<file path="src/rtl/debug_scan_pkg.sv">
// Shared types and constants for the debug-probe scan controller.
// DEBUG_SCAN_PARITY_EN appends an even-parity bit to every frame.
package debug_scan_pkg;

  typedef enum logic [1:0] {
    ST_IDLE   = 2'd0,
    ST_SAMPLE = 2'd1,
    ST_SHIFT  = 2'd2,
    ST_GAP    = 2'd3
  } scan_state_e;

  localparam logic [2:0] FRAME_HDR  = 3'b101;
  localparam int         HDR_LEN    = 3;
  localparam int         NUM_PROBES = 16;
  localparam int         ADDR_W     = 4;
  localparam int         BITCNT_W   = 5;

`ifdef DEBUG_SCAN_PARITY_EN
  localparam int PARITY_LEN = 1;
`else
  localparam int PARITY_LEN = 0;
`endif

  localparam int FRAME_LEN = HDR_LEN + NUM_PROBES + PARITY_LEN;

  // Whole frame, MSB transmitted first.
  function automatic logic [FRAME_LEN-1:0] build_frame(input logic [NUM_PROBES-1:0] snap);
`ifdef DEBUG_SCAN_PARITY_EN
    return {FRAME_HDR, snap, ^snap};
`else
    return {FRAME_HDR, snap};
`endif
  endfunction

endpackage

</file>
<file path="src/rtl/dbg_sync2.sv">
// Two-flop synchronizer bringing the asynchronous probe return into debug_clk.
module dbg_sync2 (
  input  logic debug_clk,
  input  logic reset,
  input  logic d,
  output logic q
);

  logic meta_q, meta_d;
  logic sync_q, sync_d;

  always_comb begin
    meta_d = d;
    sync_d = meta_q;
  end

  always_ff @(posedge debug_clk or posedge reset) begin
    if (reset) begin
      meta_q <= 1'b0;
      sync_q <= 1'b0;
    end else begin
      meta_q <= meta_d;
      sync_q <= sync_d;
    end
  end

  assign q = sync_q;

endmodule

</file>
<file path="src/rtl/debug_scan_ctl.sv">
// Walks the 16-way debug mux, captures a snapshot and serializes it as a framed bitstream.
// Frame length depends on DEBUG_SCAN_PARITY_EN (see debug_scan_pkg).
module debug_scan_ctl
  import debug_scan_pkg::*;
#(
  parameter int SETTLE_CYC = 2,
  parameter int IDLE_GAP   = 4
) (
  input  logic                  debug_clk,
  input  logic                  reset,
  input  logic                  scan_en,
  input  logic                  scan_req,
  input  logic                  probe_in,
  output logic [ADDR_W-1:0]     probe_addr,
  output logic [NUM_PROBES-1:0] snapshot,
  output logic                  frame_out,
  output logic                  frame_valid,
  output logic                  frame_done,
  output logic                  busy,
  output logic                  overrun
);

  // One counter serves both the address dwell and the inter-frame gap.
  localparam int CNT_MAX = (SETTLE_CYC > IDLE_GAP) ? SETTLE_CYC : IDLE_GAP;
  localparam int CNT_W   = $clog2(CNT_MAX + 1);

  localparam logic [CNT_W-1:0]    SETTLE_LAST = CNT_W'(SETTLE_CYC);
  localparam logic [CNT_W-1:0]    GAP_LAST    = CNT_W'(IDLE_GAP - 1);
  localparam logic [ADDR_W-1:0]   ADDR_LAST   = ADDR_W'(NUM_PROBES - 1);
  localparam logic [BITCNT_W-1:0] FRAME_END   = BITCNT_W'(FRAME_LEN);

  scan_state_e           state_q, state_d;
  logic [CNT_W-1:0]      cnt_q, cnt_d;
  logic [ADDR_W-1:0]     addr_q, addr_d;
  logic [NUM_PROBES-1:0] cap_q, cap_d;
  logic [NUM_PROBES-1:0] snap_q, snap_d;
  logic [FRAME_LEN-1:0]  shreg_q, shreg_d;
  logic [BITCNT_W-1:0]   bit_cnt_q, bit_cnt_d;
  logic                  frame_out_q, frame_out_d;
  logic                  frame_valid_q, frame_valid_d;
  logic                  frame_done_q, frame_done_d;
  logic                  busy_q, busy_d;
  logic                  overrun_q, overrun_d;

  logic                  sync_out;
  logic [NUM_PROBES-1:0] cap_full;
  logic [FRAME_LEN-1:0]  frame_vec;

  dbg_sync2 u_probe_sync (
    .debug_clk (debug_clk),
    .reset     (reset),
    .d         (probe_in),
    .q         (sync_out)
  );

  // Capture register with the current address slot replaced by the live sample,
  // so the final capture edge can load the snapshot in one step.
  generate
    for (genvar gi = 0; gi < NUM_PROBES; gi++) begin : g_cap
      assign cap_full[gi] = (addr_q == ADDR_W'(gi)) ? sync_out : cap_q[gi];
    end
  endgenerate

  assign frame_vec = build_frame(cap_full);

  always_comb begin
    state_d       = state_q;
    cnt_d         = cnt_q;
    addr_d        = addr_q;
    cap_d         = cap_q;
    snap_d        = snap_q;
    shreg_d       = shreg_q;
    bit_cnt_d     = bit_cnt_q;
    frame_out_d   = frame_out_q;
    frame_valid_d = frame_valid_q;
    frame_done_d  = 1'b0;
    busy_d        = busy_q;
    overrun_d     = overrun_q;

    if (scan_req && busy_q) begin
      overrun_d = 1'b1;
    end

    case (state_q)
      ST_IDLE: begin
        addr_d = '0;
        if (scan_req || scan_en) begin
          state_d = ST_SAMPLE;
          busy_d  = 1'b1;
          cnt_d   = '0;
        end
      end

      ST_SAMPLE: begin
        if (cnt_q == SETTLE_LAST) begin
          cap_d = cap_full;
          cnt_d = '0;
          if (addr_q == ADDR_LAST) begin
            // Last address: publish the snapshot and put the first frame bit out now.
            snap_d        = cap_full;
            addr_d        = '0;
            state_d       = ST_SHIFT;
            frame_out_d   = frame_vec[FRAME_LEN-1];
            frame_valid_d = 1'b1;
            shreg_d       = frame_vec << 1;
            bit_cnt_d     = BITCNT_W'(1);
          end else begin
            addr_d = addr_q + 1'b1;
          end
        end else begin
          cnt_d = cnt_q + 1'b1;
        end
      end

      ST_SHIFT: begin
        if (bit_cnt_q == FRAME_END) begin
          state_d       = ST_GAP;
          frame_out_d   = 1'b0;
          frame_valid_d = 1'b0;
          frame_done_d  = 1'b1;
          cnt_d         = '0;
        end else begin
          frame_out_d = shreg_q[FRAME_LEN-1];
          shreg_d     = shreg_q << 1;
          bit_cnt_d   = bit_cnt_q + 1'b1;
        end
      end

      ST_GAP: begin
        if (cnt_q == GAP_LAST) begin
          if (scan_en) begin
            state_d = ST_SAMPLE;
            addr_d  = '0;
            cnt_d   = '0;
          end else begin
            state_d = ST_IDLE;
            busy_d  = 1'b0;
          end
        end else begin
          cnt_d = cnt_q + 1'b1;
        end
      end

      default: begin
        state_d = ST_IDLE;
        busy_d  = 1'b0;
      end
    endcase
  end

  always_ff @(posedge debug_clk or posedge reset) begin
    if (reset) begin
      state_q       <= ST_IDLE;
      cnt_q         <= '0;
      addr_q        <= '0;
      cap_q         <= '0;
      snap_q        <= '0;
      shreg_q       <= '0;
      bit_cnt_q     <= '0;
      frame_out_q   <= 1'b0;
      frame_valid_q <= 1'b0;
      frame_done_q  <= 1'b0;
      busy_q        <= 1'b0;
      overrun_q     <= 1'b0;
    end else begin
      state_q       <= state_d;
      cnt_q         <= cnt_d;
      addr_q        <= addr_d;
      cap_q         <= cap_d;
      snap_q        <= snap_d;
      shreg_q       <= shreg_d;
      bit_cnt_q     <= bit_cnt_d;
      frame_out_q   <= frame_out_d;
      frame_valid_q <= frame_valid_d;
      frame_done_q  <= frame_done_d;
      busy_q        <= busy_d;
      overrun_q     <= overrun_d;
    end
  end

  assign probe_addr  = addr_q;
  assign snapshot    = snap_q;
  assign frame_out   = frame_out_q;
  assign frame_valid = frame_valid_q;
  assign frame_done  = frame_done_q;
  assign busy        = busy_q;
  assign overrun     = overrun_q;

endmodule
</file>
<file path="config.mk">
export PLATFORM = ihp-sg13g2
export DESIGN_NAME = debug_scan_ctl
export DESIGN_NICKNAME = d
export VERILOG_FILES = /design/src/rtl/debug_scan_pkg.sv /design/src/rtl/dbg_sync2.sv /design/src/rtl/debug_scan_ctl.sv
export SDC_FILE = /design/constraint.sdc
export NUM_CORES = 1
export LEC_CHECK = 0
export BUFFER_PORTS_ARGS = -buffer_cell sg13g2_buf_4
export CAP_MARGIN = 20
export CELL_PAD_IN_SITES_DETAIL_PLACEMENT = 1
export CELL_PAD_IN_SITES_GLOBAL_PLACEMENT = 2
export CORE_ASPECT_RATIO = 0.7
export CORE_UTILIZATION = 25
export CTS_CLUSTER_SIZE = 4
export DETAILED_ROUTE_END_ITERATION = 16
export PLACE_DENSITY_LB_ADDON = 0.1
export SLEW_MARGIN = 20
export SYNTH_ARGS = -nofsm -noshare
export SYNTH_HDL_FRONTEND = slang
export SYNTH_SLANG_ARGS = --single-unit
</file>
<file path="constraint.sdc">
create_clock -name debug_clk -period 2.6 [get_ports debug_clk]
set_clock_uncertainty 0.05 [all_clocks]
set_input_delay 0.26 -clock debug_clk [delete_from_list [all_inputs] [get_ports debug_clk]]
set_output_delay 0.26 -clock debug_clk [all_outputs]
set_load 0.05 [all_outputs]
</file>
==> results.md, run 1 <==
* Worst-skew pair later-pin latency at 0.29 ns
* Final count of negative-setup-slack endpoints at 0
* Most used cell, CP: buf_1
* Most common cell in the netlist: dfrbpq_1
* Longest Clk Path Bufs at 2
* Startpoint Class: flip-flop
* Root buffer cell: buf_8
* Fillers at 1691
* P_leak at 1070 nW
* Non-filler instance count after layout at 413
* CP arrival at 1.89 ns
* Initial antenna violation count at 0
* Remaining DRCs at 0
* DR vias at 2585
* Utilization after layout at 31.1%
* ANT cells at 0
* Setup CP Type: flip-flop to flip-flop
* Min Clock Period, post-route at 1.77 ns
* Slew Viols, Final at 0
* NumNets Final at 411
* Core ar. at 24400 um^2
* Power density over the cells at 552 nW/um^2
* Setup crit end kind: flip-flop
* Critical path, cell by cell: nand2b_1, buf_1, nor4_2, buf_1, buf_1, mux2_1
* Max-fanout violation count at 1
* Worst VDD drop at 6080 uV
* Share of cells above drive strength 1 at 11.6%
* Row cnt at 34
* DR WL/cell at 31.4 um
* Overall Global Routing Usage at 4.86%
* Vias per cell at 6.26
* Number of synthesized register bits at 71
* Synth Flop Type: dfrbpq_1
* CTS Buf Count at 17
* Slowest cell on the critical path: nor4_2
* Post-synth top area share at 54.8%
* Clk pin slew, worst setup/hold paths at 0.03 ns
* Yosys top cell by area: dfrbpq_1
* Tapcells at 0
* Register area share after synthesis at 54.8%
* Failing checks: max-fanout violations
* Port Buffers at 29
* Worst-Margin Slew at 0.395 ns
* Hold Worst Slack at 0.118 ns
* Vias in the first global route at 3007
* Ranking of synthesized cells by area: dfrbpq_1, mux2_1, o21ai_1
* Crit path max fanout at 8
* Max incr delay on CP at 0.30 ns
* Post-CTS Setup Bufs at 0
* Final TNS setup at 0 ns
* Final hold vios at 0
* Routed Wire Length at 13.0 mm
* Dpl cells at 386
* Post-synth top cells: dfrbpq_1, mux2_1, nand2_1, o21ai_1
* Synth cell types at 27
* Global-route wire length before repair at 20.5 mm
* Slew headroom at 84.2%
* CTS Sinks at 71
* Die Y at 168 um
* RSZ-0062 raised after global routing: false
* DR iter-0 viols at 87
* Bufs and invs on worst path at 3
* Hpwl dp at 9.71 mm
* Syn_area_per_cell at 18.5 um^2
* Synth-to-layout area growth at 19.6%
* Fin worst setup slack at 0.834 ns
* Drt pass-1 iters at 4
* Initial core utilization at 26.0%
* Crit path max-delay family: buffers and inverters
* Pre-CTS worst setup slack at 0.785 ns
* CTS tree: done
* Synth Instances at 343
* Grt ovf at 0
* Number of max-cap violations at 0
* Achievable frequency at 566 MHz
* HP Class: input pin to flip-flop
* Post-route ant nets at 0
* Ports at 30
* Status: complete, but fails checks
* Final period util at 67.9%
* Die ar. at 38000 um^2
* Ys Warns at 1
* Die width at 225 um
* Syn nets at 348
* # H-tree levels at 4
* GP Congestion at 0.479
* Largest net degree at the start of global routing at 17
* Post-Syn Area at 6350 um^2
* Critical path data required time at 2.73 ns
-- worst paths after layout --
kind | depth (start not counted) | start | endpoint | slack, ns
max | 6 | cnt_q[2] | snapshot[6] | 0.83
min | 2 | scan_req | overrun | 0.12
max reg2reg | 6 | cnt_q[2] | snapshot[6] | 0.83
min reg2reg | 0 | u_probe_sync.meta_q | u_probe_sync.q | 0.14
max in group asynchronous | 5 | reset | shreg_q[11] | 1.58
min in group asynchronous | 2 | reset | frame_valid | 0.30
-- layer usage --
| layer | up-vias | track usage, % | wire length [um] |
|---|---|---|---|
| Metal5 | - | 0 | 0 |
| Metal4 | 0 | 0 | 32 |
| Metal3 | 10 | 8.68 | 6420 |
| Metal2 | 1209 | 11.0 | 6520 |
| Metal1 | 1366 | - | - |
-- cell type report --
cell class                      instances  area [um^2]  share of cell area [%]
Multi-Input combinational cell        236         2540                    33.5
Clock buffer                           17          749                    9.87
Sequential cell                        71         3480                    45.8
Inverter                               13         70.8                   0.932
Timing Repair Buffer                   67          706                    9.30
Clock inverter                          9         49.0                   0.645
-- registers in the layout (all words and copies together) (netlist names) --
| register | count |
|---|---|
| busy | 1 |
| u_probe_sync.q | 1 |
| frame_done | 1 |
| u_probe_sync.meta_q | 1 |
| state_q | 2 |
| frame_valid | 1 |
| cnt_q | 3 |
| frame_out | 1 |
| probe_addr | 4 |
| bit_cnt_q | 5 |
| shreg_q | 18 |
| overrun | 1 |
| snapshot | 16 |
| cap_q | 16 |
-- cell families (layout without fill, tap and decap cells) --
kind of cell | count (synthesis) | in the layout | share of synthesized area [%]
AND/OR/NAND/NOR | 123 | 123 | 16.4
flip-flops | 71 | 71 | 54.8
AO/OA/AOI/OAI | 63 | 63 | 9.40
multiplexers | 49 | 49 | 14.0
buffers and inverters | 36 | 106 | 5.23
XOR/XNOR | 1 | 1 | 0.229
-- metrics by stage --
| stage | cell area, um^2 | power (mW) |
|---|---|---|
| 2_1_floorplan | 6350 | 2.64 |
| 3_3_place_gp | 6780 | 2.90 |
| 3_5_place_dp | 6780 | 2.89 |
| 4_1_cts | 7590 | 4.25 |
| 5_1_grt | 7590 | 4.41 |
| 6_report | 7590 | 4.19 |
-- layout by cell type, fill, tap and decap left out, drive strengths merged, types with 7 or more instances in the layout --
cell type | synthesis | layout
buf | 23 | 83
dfrbpq | 71 | 71
mux2 | 49 | 49
o21ai | 49 | 49
nand2 | 49 | 49
inv | 13 | 22
nand3 | 15 | 15
or2 | 15 | 15
nor2 | 14 | 14
and2 | 7 | 7
-- repair_timing --
action | in CTS | in global routing
endpoints found under the setup margin | 0 | 0
hold buffers | 1 | 0
gates resized for setup | 0 | 0
endpoints found under the hold margin | 1 | 0
-- power by group --
part / switching, mW / internal, mW
logic: 0.532 / 0.347
registers: 0.121 / 1.86
clock network: 0.400 / 0.930
total: 1.05 / 3.14
(Power assumes the default switching activity.)
==> run 2, diff against run 1 <==
==> constraint.sdc (replaced) <==
create_clock -name debug_clk -period 1.7 [get_ports debug_clk]
set_clock_uncertainty 0.05 [all_clocks]
set_input_delay 0.17 -clock debug_clk [delete_from_list [all_inputs] [get_ports debug_clk]]
set_output_delay 0.17 -clock debug_clk [all_outputs]
set_load 0.05 [all_outputs]
==> run 2 against run 1 <==
  * The flow still finishes with violations (max-fanout violations)
  * Design area grew 1.1%
  * Worst setup slack lost 0.63 ns
  * Flip-flop and latch count stayed put
  * Critical endpoint is now snapshot[5]
  * Largest cell class unchanged
  * Worst hold slack worse by 0.092 ns
==> results.md, run 2 (same netlist as run 1, synthesis figures left out) <==
* CTS Buf Count at 17 (unchanged)
* Clock network power share at 31.6% (about the same)
* DR vias at 2633 (+1.9%)
* Number of max-cap violations at 0 (unchanged)
* Worst-Margin Slew at 0.315 ns (-0.0801 ns)
* NumNets Final at 421 (+2.4%)
* Vias in the first global route at 3063 (+1.9%)
* Worst Hold Depth at 2 (unchanged)
* Tapcells at 0 (unchanged)
* Die ar. at 38000 um^2 (unchanged)
* Min Clock Period, post-route at 1.50 ns (-0.265 ns)
* Sequential share of power at 46.8% (-0.5 points)
* RSZ-0062 raised after global routing: false
* Initial antenna violation count at 0 (unchanged)
* Slew Viols, Final at 0 (unchanged)
* Metal4 Wirelength at 5 um (-84%)
* Utilization after layout at 31.4% (+0.33 points)
* Dpl cells at 396 (+2.6%)
* Slew headroom at 87.4% (+3.2 points)
* Grt ovf at 0 (unchanged)
* DR WL/cell at 31.3 um (-0.46%)
* Final TNS setup at 0 ns (unchanged)
* Max incr delay on CP at 0.25 ns (-0.05 ns)
* Hpwl dp at 10.2 mm (+4.6%)
* Switching Power at 1.63 mW (+55%)
* Setup CP Type: flip-flop to flip-flop
* Net Sw Frac at 25.3% (+0.20 points)
* P_leak at 1070 nW (-0.39%)
* Final period util at 88.3% (+20 points)
* Initial core utilization at 26.0% (unchanged)
* Final hold vios at 0 (unchanged)
* Clk pin slew, worst setup/hold paths at 0.03 ns (about the same)
* Global routing's busiest layer: Metal2
* Multi-input gate area at 2540 um^2 (unchanged)
* Largest net degree at the start of global routing at 17 (unchanged)
* Ports at 30 (unchanged)
* Power density over the cells at 841 nW/um^2 (+52%)
* Status: complete, but fails checks
* Row cnt at 34 (unchanged)
* Most common cell after layout, fill and taps aside: dfrbpq_1
* Startpoint Class: flip-flop
* Worst VDD drop at 5390 uV (-11%)
* Non-filler instance count after layout at 423 (+2.4%)
* Setup crit end kind: flip-flop
* Worst-skew pair later-pin latency at 0.30 ns (about the same)
* Slowest cell on the critical path: buf_1
* Root buffer cell: buf_8
* Share of cells above drive strength 1 at 12.3% (+0.67 points)
* Die width at 225 um (unchanged)
* Fillers at 1693 (+0.12%)
* CP arrival at 1.63 ns (-0.26 ns)
* Final count of negative-setup-slack endpoints at 0 (unchanged)
* Critical path data required time at 1.83 ns (-0.90 ns)
* Part of the power in combinational logic at 21.6% (+0.6 points)
* Global-route wire length before repair at 21.2 mm (+3.4%)
* GP Congestion at 0.478 (-0.33%)
* Routed Wire Length at 13.2 mm (+2.0%)
* Max-fanout violation count at 1 (unchanged)
* Pint at 4.82 mW (+54%)
* Reg with most FFs: shreg_q
* Metal3 usage at 9.10% (+0.42 points)
* Critical path depth at 5 (-1)
* Die Y at 168 um (unchanged)
* Bufs and invs on worst path at 2 (-1)
* Achievable frequency at 666 MHz (+18%)
* Crit path max fanout at 8 (unchanged)
* Drt pass-1 iters at 3 (-1)
* Failing checks: max-fanout violations
* CTS tree: done
* FF/Latch Area at 3480 um^2 (unchanged)
* Port Buffers at 29 (unchanged)
* Reg2Reg Depth at 5 (-1)
* Largest register FFs at 18 (unchanged)
* GR Layer Usage Metal2 at 11.5% (+0.47 points)
* Area post-placement at 6860 um^2 (+1.2%)
* Post-route ant nets at 0 (unchanged)
* DR iter-0 viols at 92 (+5.7%)
* Remaining DRCs at 0 (unchanged)
* HP Class: input pin to flip-flop
* Core ar. at 24400 um^2 (unchanged)
* Most used cell, CP: buf_1
* Vias per cell at 6.22 (-0.55%)
* Overall Global Routing Usage at 5.09% (+0.22 points)
* Metal3 WL at 6.78 mm (+5.6%)
* WL Metal2 at 6.44 mm (-1.2%)
* Synth-to-layout area growth at 20.8%
* Crit path max-delay family: buffers and inverters
* CTS Sinks at 71 (unchanged)
* GR Util Metal4 at 0% (unchanged)
* Post-Layout Inst Area at 7670 um^2 (+1.1%)
* Most frequent cells in the layout: dfrbpq_1, mux2_1, o21ai_1, nand2_1, buf_1
* ANT cells at 0 (unchanged)
* Critical path, cell by cell: nand4_1, nor4_2, buf_1, buf_1, mux2_1
* Longest Clk Path Bufs at 2 (unchanged)
* # H-tree levels at 4 (unchanged)
==> run 2: cell count changes in the layout (fill, tap and decap cells not counted), sizes merged <==
cell  previous run  this run
buf             83        93
==> run 2: power by group through the flow <==
stage,registers (mW),logic (mW),clock network [mW]
after CTS,3.03,1.43,2.09
final,3.02,1.40,2.04
after global routing,3.06,1.58,2.17
after floorplan,3.14,0.906,0
after global placement,3.04,1.42,0
after detailed placement,3.04,1.42,0
==> run 2: worst paths after layout <==
check / endpoint / slack, ns / start
worst max-delay path: snapshot[5] / 0.20 / probe_addr[0]
worst min-delay path: overrun / 0.03 / scan_req
worst max register to register: snapshot[5] / 0.20 / probe_addr[0]
worst min register to register: u_probe_sync.q / 0.15 / u_probe_sync.meta_q
max in group asynchronous: snapshot[6] / 0.93 / reset
min in group asynchronous: snapshot[15] / 0.20 / reset
==> run 2: final cells by class <==
type | count | area share, %
Sequential cell | 71 | 45.3
Multi-Input combinational cell | 236 | 33.1
Timing Repair Buffer | 77 | 10.2
Clock buffer | 17 | 9.77
Inverter | 13 | 0.922
Clock inverter | 9 | 0.638
==> run 2: repair_timing <==
action,4_1_cts,5_1_grt
gates resized for setup,0,0
endpoints found under the hold margin,1,0
setup buffers,0,0
hold buffers,1,0
==> run 2: metal layers <==
metal | vias up | part of all wire [%]
Metal1 | 1383 | -
Metal2 | 1246 | 49
Metal3 | 4 | 51
Metal4 | 0 | 0.038
Metal5 | - | 0
==> run 2: metrics by stage <==
stage          worst slack [ns]  hold WS [ns]  power (mW)
2_1_floorplan            0.0344         0.134        4.05
3_3_place_gp              0.193         0.139        4.46
3_5_place_dp              0.179         0.152        4.46
4_1_cts                   0.195        0.0125        6.54
5_1_grt                  0.0618       0.00283        6.82
6_report                  0.199        0.0258        6.46
